**config.mk**
```make
export PLATFORM = asap7
export DESIGN_NAME = brick_render
export DESIGN_NICKNAME = d
export VERILOG_FILES = /design/src/rtl/brick_render.sv
export SDC_FILE = /design/constraint.sdc
export NUM_CORES = 1
export LEC_CHECK = 0
export BUFFER_PORTS_ARGS = -buffer_cell BUFx2_ASAP7_75t_R
export CAP_MARGIN = 20
export CORE_MARGIN = 2
export CORE_UTILIZATION = 30
export CORNER = BC
export CTS_CLUSTER_SIZE = 8
export DETAILED_ROUTE_END_ITERATION = 10
export HOLD_SLACK_MARGIN = 5.0
export PLACE_DENSITY = 0.59
export SYNTH_ARGS = -nofsm -noshare
export SYNTH_HDL_FRONTEND = slang
export SYNTH_SLANG_ARGS = --single-unit
export TNS_END_PERCENT = 5
```
**constraint.sdc**
```tcl
# times in ps, capacitances in fF
create_clock -name clk -period 587 [get_ports clk]
set_clock_uncertainty 20 [all_clocks]
set_input_delay 0 -clock clk [delete_from_list [all_inputs] [get_ports clk]]
set_output_delay 0 -clock clk [all_outputs]
set_load 1 [all_outputs]
```
**src/rtl/brick_render.sv**
```systemverilog
// Brick field renderer: per-frame map snapshot, brick count, level-clear flash sequencer. Optional macro: BRICK_BORDER_EN.
// Latency: 2 clk from (h_cnt, v_cnt, video_on) to (brick_pix, rgb_out); map/state update on frame_start edges.
// Backpressure: none, free-running pixel stream.
module brick_render #(
    parameter int          X0           = 64,
    parameter int          Y0           = 64,
    parameter int          FLASH_FRAMES = 60,
    parameter int          BLINK_SHIFT  = 3,
    parameter logic [7:0]  ROW0_RGB     = 8'hE0,
    parameter logic [7:0]  ROW1_RGB     = 8'hFC,
    parameter logic [7:0]  ROW2_RGB     = 8'h1C
) (
    input  logic        clk,
    input  logic        rst,
    input  logic [23:0] arr_in,
    input  logic [10:0] h_cnt,
    input  logic [10:0] v_cnt,
    input  logic        video_on,
    input  logic        frame_start,
    output logic        brick_pix,
    output logic [7:0]  rgb_out,
    output logic [4:0]  brick_count,
    output logic        level_clear,
    output logic        flashing
);

    typedef enum logic [1:0] {PLAY, FLASH, DONE} state_t;

    localparam logic [10:0] X_LO       = 11'(X0);
    localparam logic [10:0] X_HI       = 11'(X0 + 512);
    localparam logic [10:0] Y_LO       = 11'(Y0);
    localparam logic [10:0] Y_HI       = 11'(Y0 + 96);
    localparam logic [7:0]  FLASH_LAST = 8'(FLASH_FRAMES - 1);

    function automatic logic [4:0] popcount(input logic [23:0] m);
        logic [4:0] c;
        c = '0;
        for (int i = 0; i < 24; i++) c = c + 5'(m[i]);
        return c;
    endfunction

    state_t      state, state_nxt;
    logic [7:0]  frame_cnt, frame_cnt_nxt;
    logic        clr_nxt;
    logic [23:0] snapshot;
    logic [4:0]  arr_pop;
    logic        arr_zero;

    assign arr_pop  = popcount(arr_in);
    assign arr_zero = (arr_pop == 5'd0);

    // Sequencer only advances on frame_start so each decision sees a whole frame.
    always_comb begin
        state_nxt     = state;
        frame_cnt_nxt = frame_cnt;
        clr_nxt       = 1'b0;
        if (frame_start) begin
            case (state)
                PLAY: begin
                    if (arr_zero) begin
                        state_nxt     = FLASH;
                        frame_cnt_nxt = '0;
                    end
                end
                FLASH: begin
                    if (!arr_zero) begin
                        state_nxt = PLAY;
                    end else if (frame_cnt == FLASH_LAST) begin
                        state_nxt = DONE;
                        clr_nxt   = 1'b1;
                    end else begin
                        frame_cnt_nxt = frame_cnt + 8'd1;
                    end
                end
                DONE: begin
                    if (!arr_zero) state_nxt = PLAY;
                end
                default: state_nxt = PLAY;
            endcase
        end
    end

    always_ff @(posedge clk or negedge rst) begin
        if (!rst) begin
            state       <= PLAY;
            frame_cnt   <= '0;
            level_clear <= 1'b0;
            flashing    <= 1'b0;
            snapshot    <= 24'hFFFFFF;
            brick_count <= 5'd24;
        end else begin
            state       <= state_nxt;
            frame_cnt   <= frame_cnt_nxt;
            level_clear <= clr_nxt;
            flashing    <= (state_nxt == FLASH);
            if (frame_start) begin
                snapshot    <= arr_in;
                brick_count <= arr_pop;
            end
        end
    end

    // Stage 1: field decode
    logic       s1_in_field, s1_mortar;
    logic [2:0] s1_col;
    logic [1:0] s1_row;
    logic       in_rng, mortar_d;

    assign in_rng = video_on && (h_cnt >= X_LO) && (h_cnt < X_HI)
                             && (v_cnt >= Y_LO) && (v_cnt < Y_HI);

`ifdef BRICK_BORDER_EN
    assign mortar_d = (6'(h_cnt - X_LO) == 6'd0) || (5'(v_cnt - Y_LO) == 5'd0);
`else
    assign mortar_d = 1'b0;
`endif

    always_ff @(posedge clk or negedge rst) begin
        if (!rst) begin
            s1_in_field <= 1'b0;
            s1_mortar   <= 1'b0;
            s1_col      <= '0;
            s1_row      <= '0;
        end else begin
            s1_in_field <= in_rng;
            s1_mortar   <= mortar_d;
            s1_col      <= 3'((h_cnt - X_LO) >> 6);
            s1_row      <= 2'((v_cnt - Y_LO) >> 5);
        end
    end

    // Stage 2: map lookup; the whole field is lit during the flash sequence
    logic [23:0] draw_map;
    logic        blank, pix_d;
    logic [7:0]  row_rgb;

    assign draw_map = (state == FLASH) ? 24'hFFFFFF : snapshot;
    assign blank    = ((state == FLASH) && frame_cnt[BLINK_SHIFT]) || (state == DONE);
    assign pix_d    = s1_in_field && draw_map[{s1_row, s1_col}] && !s1_mortar && !blank;

    always_comb begin
        case (s1_row)
            2'd0:    row_rgb = ROW0_RGB;
            2'd1:    row_rgb = ROW1_RGB;
            default: row_rgb = ROW2_RGB;
        endcase
    end

    always_ff @(posedge clk or negedge rst) begin
        if (!rst) begin
            brick_pix <= 1'b0;
            rgb_out   <= '0;
        end else begin
            brick_pix <= pix_d;
            rgb_out   <= pix_d ? row_rgb : 8'h00;
        end
    end

endmodule
```
### Yosys cells after proc, flatten, opt, wreduce, memory -nomap -nowiden

Index checks and enable logic that the tools add are counted.

| storage, ports and cells | value |
|---|---|
| flip-flop bits (word level) | 56 |
| bits of input ports | 50 |
| output and inout bits | 16 |
| logic and storage cells | 83 |

| cells by class | value |
|---|---|
| $add $sub $neg | 26 |
| $lt $le $gt $ge | 5 |
| equality and inequality tests | 8 |
| mux-type cells | 19 |
| reductions and logical operators | 14 |

Operator list:

| operator | count |
|---|---|
| $add 5x1->5 | 19 |
| $mux 8 | 4 |
| $pmux 8 s2 | 2 |
| $mux 24 | 1 |
| $ge 11x7->1 const B | 2 |
| $lt 11x10->1 const B | 1 |
| $lt 11x8->1 const B | 1 |
| $mux 2 | 5 |
| $sub 9x7->9 const B | 1 |
| $add 8x1->8 const B | 1 |
| $eq 8x6->1 const B | 1 |
| $logic_and 1x1->1 | 7 |
| $sub 7x7->7 const B | 1 |
| $eq 2x1->1 const B | 3 |
| $lt 5x6->1 const B | 1 |
| $ne 2x2->1 const B | 3 |
| $pmux 2 s3 | 1 |
| $add 4x1->5 | 1 |
| $bmux 1 s5 | 1 |
| $logic_not 5->1 | 1 |
| $mux 1 | 5 |
| $reduce_and 5->1 | 1 |
| $add 3x1->4 | 1 |
| $logic_not 2->1 | 2 |
| other kinds (6) | 6 |

### Logic depth before layout (Yosys ltp)

Gate-level depths: netlist of run 1.

| logic depth | value |
|---|---|
| depth in word-level cells | 28 |
| gate-level depth with buffers | 18 |
| gate-level depth less buffers | 18 |

### Least setup slack after synthesis of run 1

OpenSTA, ideal clock, no wires.

| timing | value |
|---|---|
| kind | input to register |
| start point | input arr_in[13] |
| end point | register frame_cnt[7] |
| library setup time | 14.6 ps |
| arrival time | 448.2 ps |
| data required time | 552.4 ps |
| path slack | 104.2 ps |
| cell stages on the path | 16 |
| path buffers | 0 |
| cell sequence | INVx1 -> FAx1 -> FAx1 -> INVx1 -> FAx1 -> INVx1 -> FAx1 -> INVx1 -> FAx1 -> FAx1 -> XNOR2x2 -> AND3x2 -> NAND3x1 -> NOR2x2 -> AND5x1 -> AO21x2 |

| on the way | value |
|---|---|
| word-level cells in the longest chain between the ends | 14 |
| elaborated cells between the ends (all ways) | 15 |
| classes of those cells | 11 x add/sub; 2 x eq/ne; 2 x reduce/logical |

RTL lines:

| what | RTL line | RTL |
|---|---|---|
| from (decl) | 15 | `input logic [23:0] arr_in,` |
| $add 5x1->5 (*) (11 in series) | 38 | `for (int i = 0; i < 24; i++) c = c + 5'(m[i]);` |
| $logic_not 5->1 (*) | 50 | `assign arr_zero = (arr_pop == 5'd0);` |
| $ne 2x2->1 (no line) | - |  |
| $reduce_and 5->1 (no line) (*) | - |  |
| to (signal assigned) | 93 | `frame_cnt <= frame_cnt_nxt;` |
| to (decl) | 43 | `logic [7:0] frame_cnt, frame_cnt_nxt;` |

Every way passes the cells marked *; elsewhere a longest branch is shown, timed or not.
A chain may end at the register's enable or synchronous reset.

### Worst setup path in the final report of run 1

| timing | value |
|---|---|
| start point | input arr_in[13] |
| end point | register frame_cnt[7] |

| on the way | value |
|---|---|
| word-level cells in the longest chain between the ends | 14 |
| elaborated cells between the ends (all ways) | 15 |
| classes of those cells | 11 x add/sub; 2 x eq/ne; 2 x reduce/logical |

RTL lines:

| what | RTL line | RTL |
|---|---|---|
| $add 5x1->5 (*) (11 in series) | 38 |  |
| via arr_pop[1] | 46 | `logic [4:0] arr_pop;` |
| $logic_not 5->1 (*) | 50 |  |
| $ne 2x2->1 (no line) | - |  |
| $reduce_and 5->1 (no line) (*) | - |  |

Mark *: on every way through the listed nets, which the timed path passes. The rest lies on a longest branch.

==> results of run 1 <==
## final cells by class
type | count | share of cell area (%)
clock buffers | 6 | 1.05
clock inverters | 2 | 0.223
inverters | 79 | 5.28
multi-input cells | 190 | 32.7
flip-flops and latches | 50 | 29.0
well taps | 88 | 3.92
tie cells | 52 | 3.48
repair buffers | 218 | 24.3
## per-stage QoR
stage,instances,hold slack [ps]
3_3_place_gp,512,-16.4
6_report,685,3.28
4_1_cts,628,-42.6
2_1_floorplan,388,-45.8
3_5_place_dp,512,-16.8
5_1_grt,685,5.84
## registers in the layout, summed over array words and instances (netlist names)
signal	cells
brick_count	5
s1_row	2
flashing	1
state	2
snapshot	24
s1_in_field	1
s1_col	3
rgb_out	2
frame_cnt	8
brick_pix	1
level_clear	1
## metal layers
| layer | global-route usage [%] | share of wire [%] | up-vias | routed length (um) |
|---|---|---|---|---|
| M7 | 0 | 0 | - | 0 |
| M5 | 1.12 | 2.8 | 0 | 30 |
| M3 | 8.91 | 48 | 163 | 513 |
| M4 | 1.89 | 9.0 | 25 | 96 |
| M2 | 11.0 | 40 | 2034 | 421 |
| M6 | 0 | 0 | 0 | 0 |
| M1 | - | - | 1474 | - |
## path summary, 6_finish.rpt
check                               start              to  slack (ps)  depth (start not counted)
setup / recovery               arr_in[13]    frame_cnt[7]          56                         20
hold / removal                        rst    snapshot[18]           3                          4
setup reg to reg                s1_col[1]      rgb_out[4]         334                          7
hold reg to reg            brick_count[4]  brick_count[4]          18                          1
max in group asynchronous             rst    frame_cnt[0]         477                          5
min in group clk               arr_in[21]    snapshot[21]           4                          7
## worst max-delay path, stage by stage
cell and delay (ps):
BUFx2 10, BUFx2 12, BUFx2 12, BUFx2 13
INVx1 9, FAx1 64, FAx1 23, INVx1 15
FAx1 45, INVx1 15, FAx1 47, INVx1 15
FAx1 80, FAx1 66, INVx1 11, AND3x2 25
NAND3x1 14, NOR2x2 17, AND5x1 32, AO21x2 13
## repair_timing
action	4_1_cts	5_1_grt
hold buffers	108	57
setup buffers	0	0
hold endpoints to repair	87	57
## power groups by stage
stage | clock network [uW] | registers, uW | logic, uW
5_1_grt | 78.5 | 128 | 357
4_1_cts | 75.5 | 127 | 331
3_3_place_gp | 0 | 130 | 306
3_5_place_dp | 0 | 130 | 309
2_1_floorplan | 0 | 127 | 274
6_report | 73.8 | 127 | 339
## placed cells by master, fill, tap and decap left out, types with 3 or more instances in the layout
master and n:
OAI21x1 4, AO22x1 4, XNOR2x2 5, OA211x2 12
AND3x1 4, OR3x1 7, OA21x2 12, BUFx4 5
NAND2x1 22, AO21x1 35, NOR2x1 16, BUFx2 217
OR4x1 3, AND2x2 19, TIEHIx1 50, XNOR2x1 4
OR2x2 3, DFFASRHQNx1 50, MAJx2 3, FAx1 17
INVx1 79
## logic make-up after synthesis
kind of cell / count (synthesis) / synth area share [%]
adders and majority gates: 20 / 8.52
AOI/OAI and AO/OA: 75 / 17.6
buffers and inverters: 96 / 10.8
other: 2 / 0.193
and+or+nand+nor: 86 / 17.8
xor gates and xnor gates: 9 / 3.31
DFF: 50 / 41.8
==> metrics, run 1 <==
status completed; Final Hold Vio Count 0; power share of the combinational group 62.8%; Core Rows 44; # DRC 0; Final #Nets 663; GPL Wtd Cong 0.526; GRT overflow 0; Inserted Clock Buffers 5; clock-pin slew on the worst setup and hold paths 26 ps; Hold Crit Class input port to async pin; final period utilization 90.5%; maximum clock path buffer count 2; maxcap violations 0; Detailed Route Iter0 Violations 85; H-Tree Depth 2; CP Max Fanout 8; WP data arrival 542 ps; Resize count post-CTS 0; Area Growth Syn to Fin 44.3%; Sequential Power Share 23.6%; Synth area leaders DFFASRHQNx1 (42%), FAx1 (7.7%), INVx1 (7.6%), AO21x1 (6.8%), NAND2x1 (4.2%); actual slew at the worst max-slew pin 140 ps; remaining antenna violation count 0; Synth area leader DFFASRHQNx1; P_sw 220 uW; critical path type input port to register; Post-Syn Area 45.3 um2; first-pass GRT wire length 1.64 mm; vias in the first global route 3,379; Vias 3,696; Routed WL per cell 1.55 um; fin worst setup slack 56.0 ps; final WL 1.06 mm; fin area 65.4 um2; I/O pin count 66; total power 540 uW; CP required 598 ps; Slew HR 56.1%; Lkg Pwr 0.0331 uW; max-slew violation count 0; maximum VDD drop 0.00399 V; Synth async-reset ratio 100%; Seq cells post-synth 50; TNS Setup 0 ps; area of the multi-input gates 21.4 um2; Max Fclk 1880 MHz; initial core utilization 31.3%; Yosys warning count 1; CTS tree done; Die Ht 16.3 um; worst skew pair latency 47 ps; share of layout cells above drive strength 1 49.2%; total global-route track usage 4.70%; post-synthesis sequential area ratio 41.8%; drt first pass iters 4; post-synth top area share 41.8%; dpl cell area 52.5 um2; CP endpoint kind register; RSZ-0062 raised after global routing false; most frequent cells after synthesis INVx1 (79), DFFASRHQNx1 (50), AO21x1 (35); die width 16.3 um; switching power share of the total 40.7%; core area 145 um2; largest net degree at the start of global routing 51; cells after synthesis 338; crit start category input port; port bufs 52; syn_area_per_cell 0.134 um2; library cells used by synthesis 37; final core utilization 45.1%; # fillers 730; clock share of power 13.7%; Die Footprint 265 um2; ANT cells 0; top-count cell post-synth INVx1; Setup-failing EPs final 0; vias per inst 5.40; DP Worst Slack 43.6 ps; Power Dens Cells 8260 nW/um2; register area 19.0 um2; CTS root buf BUFx4; DP HPWL 709 um; # clock sinks 50; ys flop type DFFASRHQNx1; min cycle time layout 531 ps; cell internal pwr 320 uW
Note: power is estimated with default switching activity, not from simulation.
==> run 2, diff against run 1 <==
==> constraint.sdc (replaced) <==
# times in ps, capacitances in fF
create_clock -name clk -period 540 [get_ports clk]
set_clock_uncertainty 20 [all_clocks]
set_input_delay 0 -clock clk [delete_from_list [all_inputs] [get_ports clk]]
set_output_delay 0 -clock clk [all_outputs]
set_load 1 [all_outputs]
==> run 2 against run 1 <==
Sequential power rose by 9%. Routed wire length increased by 0.66%. Hold slack better by 1.5 ps. Combinational power up 12%. Sequential share of layout area fell by 0.12 points. Worst setup slack got worse by 25 ps. Critical path depth shrank 1. Flip-flop and latch count is the same.
==> metrics, run 2 (synthesis results as in run 1) <==
status completed; Largest regs snapshot x24, frame_cnt x8, brick_count x5; crit start category input port; maximum clock path buffer count 2 (unchanged); total power 607 uW (+12%); R2R cell count 7 (unchanged); first-pass GRT wire length 1.63 mm (-0.18%); core area 145 um2 (unchanged); Die Ht 16.3 um (unchanged); ANT cells 0 (unchanged); maximum VDD drop 0.00348 V (-13%); port bufs 52 (unchanged); Final Hold Vio Count 0 (unchanged); Final #Nets 664 (+0.15%); Area Growth Syn to Fin 44.8%; Setup-failing EPs final 0 (unchanged); largest register by flop count snapshot; TNS Setup 0 ps (unchanged); Resize count post-CTS 0 (unchanged); CP required 551 ps (-47 ps); Largest register FFs 24 (unchanged); RSZ-0062 raised after global routing false; CP endpoint kind register; actual slew at the worst max-slew pin 133 ps (-7.13 ps); Detailed Route Iter0 Violations 92 (+8.2%); min cycle time layout 509 ps; Inserted Clock Buffers 5 (unchanged); # clock sinks 50 (unchanged); total global-route track usage 4.75% (+0.047 points); Routed WL per cell 1.56 um (+0.51%); remaining antenna violation count 0 (unchanged); Power Dens Cells 9240 nW/um2 (+12%); Vias 3,649 (-1.3%); WP data arrival 521 ps (-22 ps); vias in the first global route 3,351 (-0.83%); clock-pin slew on the worst setup and hold paths 21 ps (-4 ps); final core utilization 45.3% (+0.18 points); GPL Wtd Cong 0.530 (+0.74%); Hold Crit Class input port to async pin; initial core utilization 31.3% (unchanged); largest net degree at the start of global routing 51 (unchanged); final WL 1.07 mm (+0.66%); CTS tree done; worst skew pair latency 45 ps (about the same); maxcap violations 0 (unchanged); drt first pass iters 4 (unchanged); GRT overflow 0 (unchanged); vias per inst 5.32 (-1.4%); commonest non-fill, non-tap cell in the layout BUFx2; Slew HR 58.3% (+2.2 points); DP HPWL 714 um (+0.66%); share of layout cells above drive strength 1 49.3% (+0.085 points); commonest non-fill, non-tap cells in the layout BUFx2 (217), INVx1 (79), DFFASRHQNx1 (50), TIEHIx1 (50), AO21x1 (35); Core Rows 44 (unchanged); critical path type input port to register; die width 16.3 um (unchanged); CTS root buf BUFx4; final period utilization 94.3%; H-Tree Depth 2 (unchanged); # DRC 0 (unchanged); CP Max Fanout 8 (unchanged); Die Footprint 265 um2 (unchanged); Max Fclk 1960 MHz; Lkg Pwr 0.0334 uW (+0.78%); I/O pin count 66 (unchanged); max-slew violation count 0 (unchanged)
run 2: cell count changes in the layout (fill, tap and decap cells not counted):
cell / change
INVx3: -2
BUFx3: +2
BUFx12: +1
run 2: worst max-delay path, cell delays in order:
cell and delay, ps:
BUFx2 10, BUFx2 12, BUFx2 13, INVx1 9, FAx1 64, FAx1 23, INVx1 15, FAx1 45
INVx1 14, FAx1 47, INVx1 14, FAx1 79, FAx1 62, INVx1 11, AND3x2 25, NAND3x1 14
NOR2x2 16, AND5x1 31, AO21x2 13
run 2: timing repair:
| action | CTS | global route |
|---|---|---|
| endpoints found under the setup margin | 0 | 0 |
| hold endpoints to repair | 87 | 55 |
| hold buffers | 108 | 56 |
| setup buffers | 0 | 0 |
run 2: cell type report:
class,count,area (um2)
inverters,79,3.46
multi-input cells,190,21.4
well taps,88,2.57
repair buffers,219,16.0
tie cells,52,2.27
flip-flops and latches,50,19.0
clock buffers,8,0.991
fillers,739,79.3
run 2: worst paths after layout:
check / from / endpoint / slack [ps]
max: arr_in[13] / frame_cnt[7] / 31
min: rst / snapshot[22] / 5
max reg2reg: s1_col[1] / rgb_out[4] / 286
min reg2reg: brick_count[4] / brick_count[4] / 18
max in group asynchronous: rst / state[1] / 429
min in group clk: arr_in[21] / snapshot[21] / 6
run 2: per-stage QoR:
step	cell area, um2	cells	worst slack (ps)	hold slack (ps)
3_5_place_dp	52.7	514	6.73	-16.9
2_1_floorplan	47.5	388	57.2	-45.8
4_1_cts	61.6	630	41.1	-42.2
5_1_grt	65.7	686	5.10	5.01
3_3_place_gp	52.7	514	16.3	-16.5
6_report	65.7	686	30.6	4.77
run 2: power breakdown:
part / total (uW) / internal (uW) / switching (uW)
Combinational: 378 / 198 / 180
Clock: 90.1 / 45.4 / 44.7
Sequential: 138 / 126 / 12.2
Total: 607 / 369 / 237
run 2: routing by layer:
metal	wire length, um	global-route usage (%)	share of wire (%)	vias to the layer above
M7	0	0	0	-
M3	515	9.17	48	159
M2	427	10.7	40	1989
M6	0	0	0	0
M1	-	-	-	1476
M5	29	1.23	2.7	0
M4	96	2.02	9.0	25
==> run 3, diff against run 2 <==
--- a/config.mk
+++ b/config.mk
@@ -7,13 +7,16 @@
 export LEC_CHECK = 0
 export BUFFER_PORTS_ARGS = -buffer_cell BUFx2_ASAP7_75t_R
 export CAP_MARGIN = 20
+export CELL_PAD_IN_SITES_DETAIL_PLACEMENT = 1
+export CELL_PAD_IN_SITES_GLOBAL_PLACEMENT = 2
+export CORE_ASPECT_RATIO = 0.6
 export CORE_MARGIN = 2
 export CORE_UTILIZATION = 30
 export CORNER = BC
 export CTS_CLUSTER_SIZE = 8
 export DETAILED_ROUTE_END_ITERATION = 10
 export HOLD_SLACK_MARGIN = 5.0
-export PLACE_DENSITY = 0.59
+export PLACE_DENSITY = 0.78
 export SYNTH_ARGS = -nofsm -noshare
 export SYNTH_HDL_FRONTEND = slang
 export SYNTH_SLANG_ARGS = --single-unit
==> run 3 against run 2 <==
Count of clock-buffer cells in the layout fell by 2. Combinational power about the same. Largest cell class unchanged. Global-route usage rose by 0.46 points. Sequential power hardly changed. Non-clock buffer count shrank 6. Sequential share of layout area is 0.48 points higher. Fmax down 1.3%.
==> metrics, run 3 (synthesis results as in run 1) <==
final period utilization 95.5% (+1.2 points); Setup Buffers After CTS 0 (unchanged); core area 145 um2 (-0.16%); Hold Crit Class input port to async pin; Die Footprint 269 um2 (+1.2%); min cycle time layout 516 ps (+6.49 ps); Area Growth Syn to Fin 42.5%; commonest non-fill, non-tap cell in the layout BUFx2; remaining antenna violation count 0 (unchanged); CP Max Fanout 8 (unchanged); total global-route track usage 5.21% (+0.46 points); Detailed Route Iter0 Violations 110 (+20%); clock share of power 14.8% (about the same); actual slew at the worst max-slew pin 135 ps (+1.36 ps); Routed M2 length 536 um (+26%); largest register by flop count snapshot; switching power share of the total 40.6% (+1.5 points); maximum clock path buffer count 2 (unchanged); # DRC 0 (unchanged); first-pass GRT wire length 1.80 mm (+10%); drt first pass iters 2 (-2); port bufs 52 (unchanged); # clock sinks 50 (unchanged); ANT cells 0 (unchanged); worst skew pair latency 45 ps (about the same); Setup-failing EPs final 0 (unchanged); commonest non-fill, non-tap cells in the layout BUFx2 (210), INVx1 (79), DFFASRHQNx1 (50), TIEHIx1 (50), AO21x1 (35); CP endpoint kind register; share of layout cells above drive strength 1 48.8% (-0.51 points); power share of the combinational group 62.2% (-0.2 points); cell internal pwr 358 uW (-3.1%); I/O pin count 66 (unchanged); P_sw 245 uW (+3.3%); die width 19.9 um (+22%); maximum VDD drop 0.00286 V (-18%); M3 routed WL 546 um (+6.0%); maxcap violations 0 (unchanged); crit start category input port; Largest register FFs 24 (unchanged); clock-pin slew on the worst setup and hold paths 23 ps (+2 ps); RSZ-0062 raised after global routing false; H-Tree Depth 2 (unchanged); r2r startpoint s1_col[1]; R2R cell count 7 (unchanged); max-slew violation count 0 (unchanged); Power Dens Cells 9340 nW/um2 (+1.1%); TNS Setup 0 ps (unchanged); Die Ht 13.5 um (-17%); CP required 553 ps (+2 ps); Resize count post-CTS 0 (unchanged); CTS root buf BUFx4; final core utilization 44.6% (-0.67 points); Routed WL per cell 1.85 um (+19%); CTS tree done; R2R setup slack 285 ps (about the same); final WL 1.22 mm (+14%); Final Hold Vio Count 0 (unchanged); critical path type input port to register; Lkg Pwr 0.0330 uW (-1.1%); Final #Nets 658 (-0.90%); DR top layer M5; vias per inst 5.67 (+6.6%); # fillers 1,039 (+41%); Inserted Clock Buffers 5 (unchanged); Max Fclk 1940 MHz (-1.3%); Sequential Power Share 23.0% (+0.2 points); GPL Wtd Cong 0.582 (+9.9%); largest net degree at the start of global routing 51 (unchanged); GRT overflow 0 (unchanged); Vias 3,743 (+2.6%); Slew HR 57.9% (-0.43 points); wire length on M4 107 um (+11%); Largest regs snapshot x24, frame_cnt x8, brick_count x5; initial core utilization 31.3% (+0.051 points); Reg-to-Reg End rgb_out[4]; vias in the first global route 3,461 (+3.3%); WP data arrival 529 ps (+8 ps); Core Rows 34 (-23%); status completed; DP HPWL 810 um (+13%)
==> run 3: cell count changes in the layout (fill, tap and decap cells not counted) <==
cell / before / now
BUFx8: 1 / 0
BUFx2: 217 / 210
INVx4: 0 / 1
INVx5: 0 / 1
==> run 3: timing repair <==
item | CTS | global route
endpoints found under the hold margin | 87 | 54
hold buffers | 104 | 54
endpoints found under the setup margin | 0 | 0
==> run 3: worst max-delay path by stage <==
stage / startpoint / cells past startpoint / end
after CTS: arr_in[13] / 18 / frame_cnt[7]
after global routing: arr_in[0] / 18 / frame_cnt[7]
final: arr_in[0] / 18 / frame_cnt[7]
after global placement: arr_in[13] / 17 / frame_cnt[7]
after floorplan: arr_in[13] / 16 / frame_cnt[7]
after detailed placement: arr_in[13] / 17 / frame_cnt[7]
==> run 3: layout make-up <==
class / instances / area (um2) / share of cell area [%]
flip-flops and latches: 50 / 19.0 / 29.4
clock inverters: 2 / 0.190 / 0.294
repair buffers: 213 / 15.6 / 24.1
clock buffers: 6 / 0.744 / 1.15
inverters: 79 / 3.46 / 5.35
tie cells: 52 / 2.27 / 3.52
well taps: 68 / 1.98 / 3.07
multi-input cells: 190 / 21.4 / 33.1
==> run 3: critical path: stages <==
cell	delay [ps]
BUFx2	11
BUFx2	12
BUFx2	13
BUFx2	16
FAx1	51
FAx1	31
INVx1	16
FAx1	50
FAx1	58
INVx1	15
FAx1	79
FAx1	59
INVx1	11
AND3x2	25
NAND3x1	15
NOR2x2	17
AND5x1	31
AO21x2	13
==> run 3: through the flow <==
step	instances	worst slack [ps]	hold slack [ps]	cell area (um2)	power [uW]
after floorplan	388	57.2	-45.8	47.5	436
after global placement	494	16.3	-17.1	52.1	485
after detailed placement	494	8.31	-17.4	52.1	490
after CTS	606	44.8	-43.7	60.6	596
after global routing	660	3.15	5.41	64.6	628
final	660	24.1	0.675	64.6	603
==> run 3: routing by layer <==
layer	vias up	track usage [%]
M6	0	0
M5	0	1.11
M2	2093	12.8
M1	1460	-
M7	-	0
M4	27	2.16
M3	163	9.44
==> run 3: power by group through the flow <==
| stage | registers (uW) | clock network, uW | logic (uW) |
|---|---|---|---|
| floorplan | 138 | 0 | 298 |
| global placement | 142 | 0 | 343 |
| detailed placement | 142 | 0 | 348 |
| CTS | 139 | 89.7 | 367 |
| global route | 140 | 93.8 | 395 |
| finish | 139 | 89.3 | 375 |
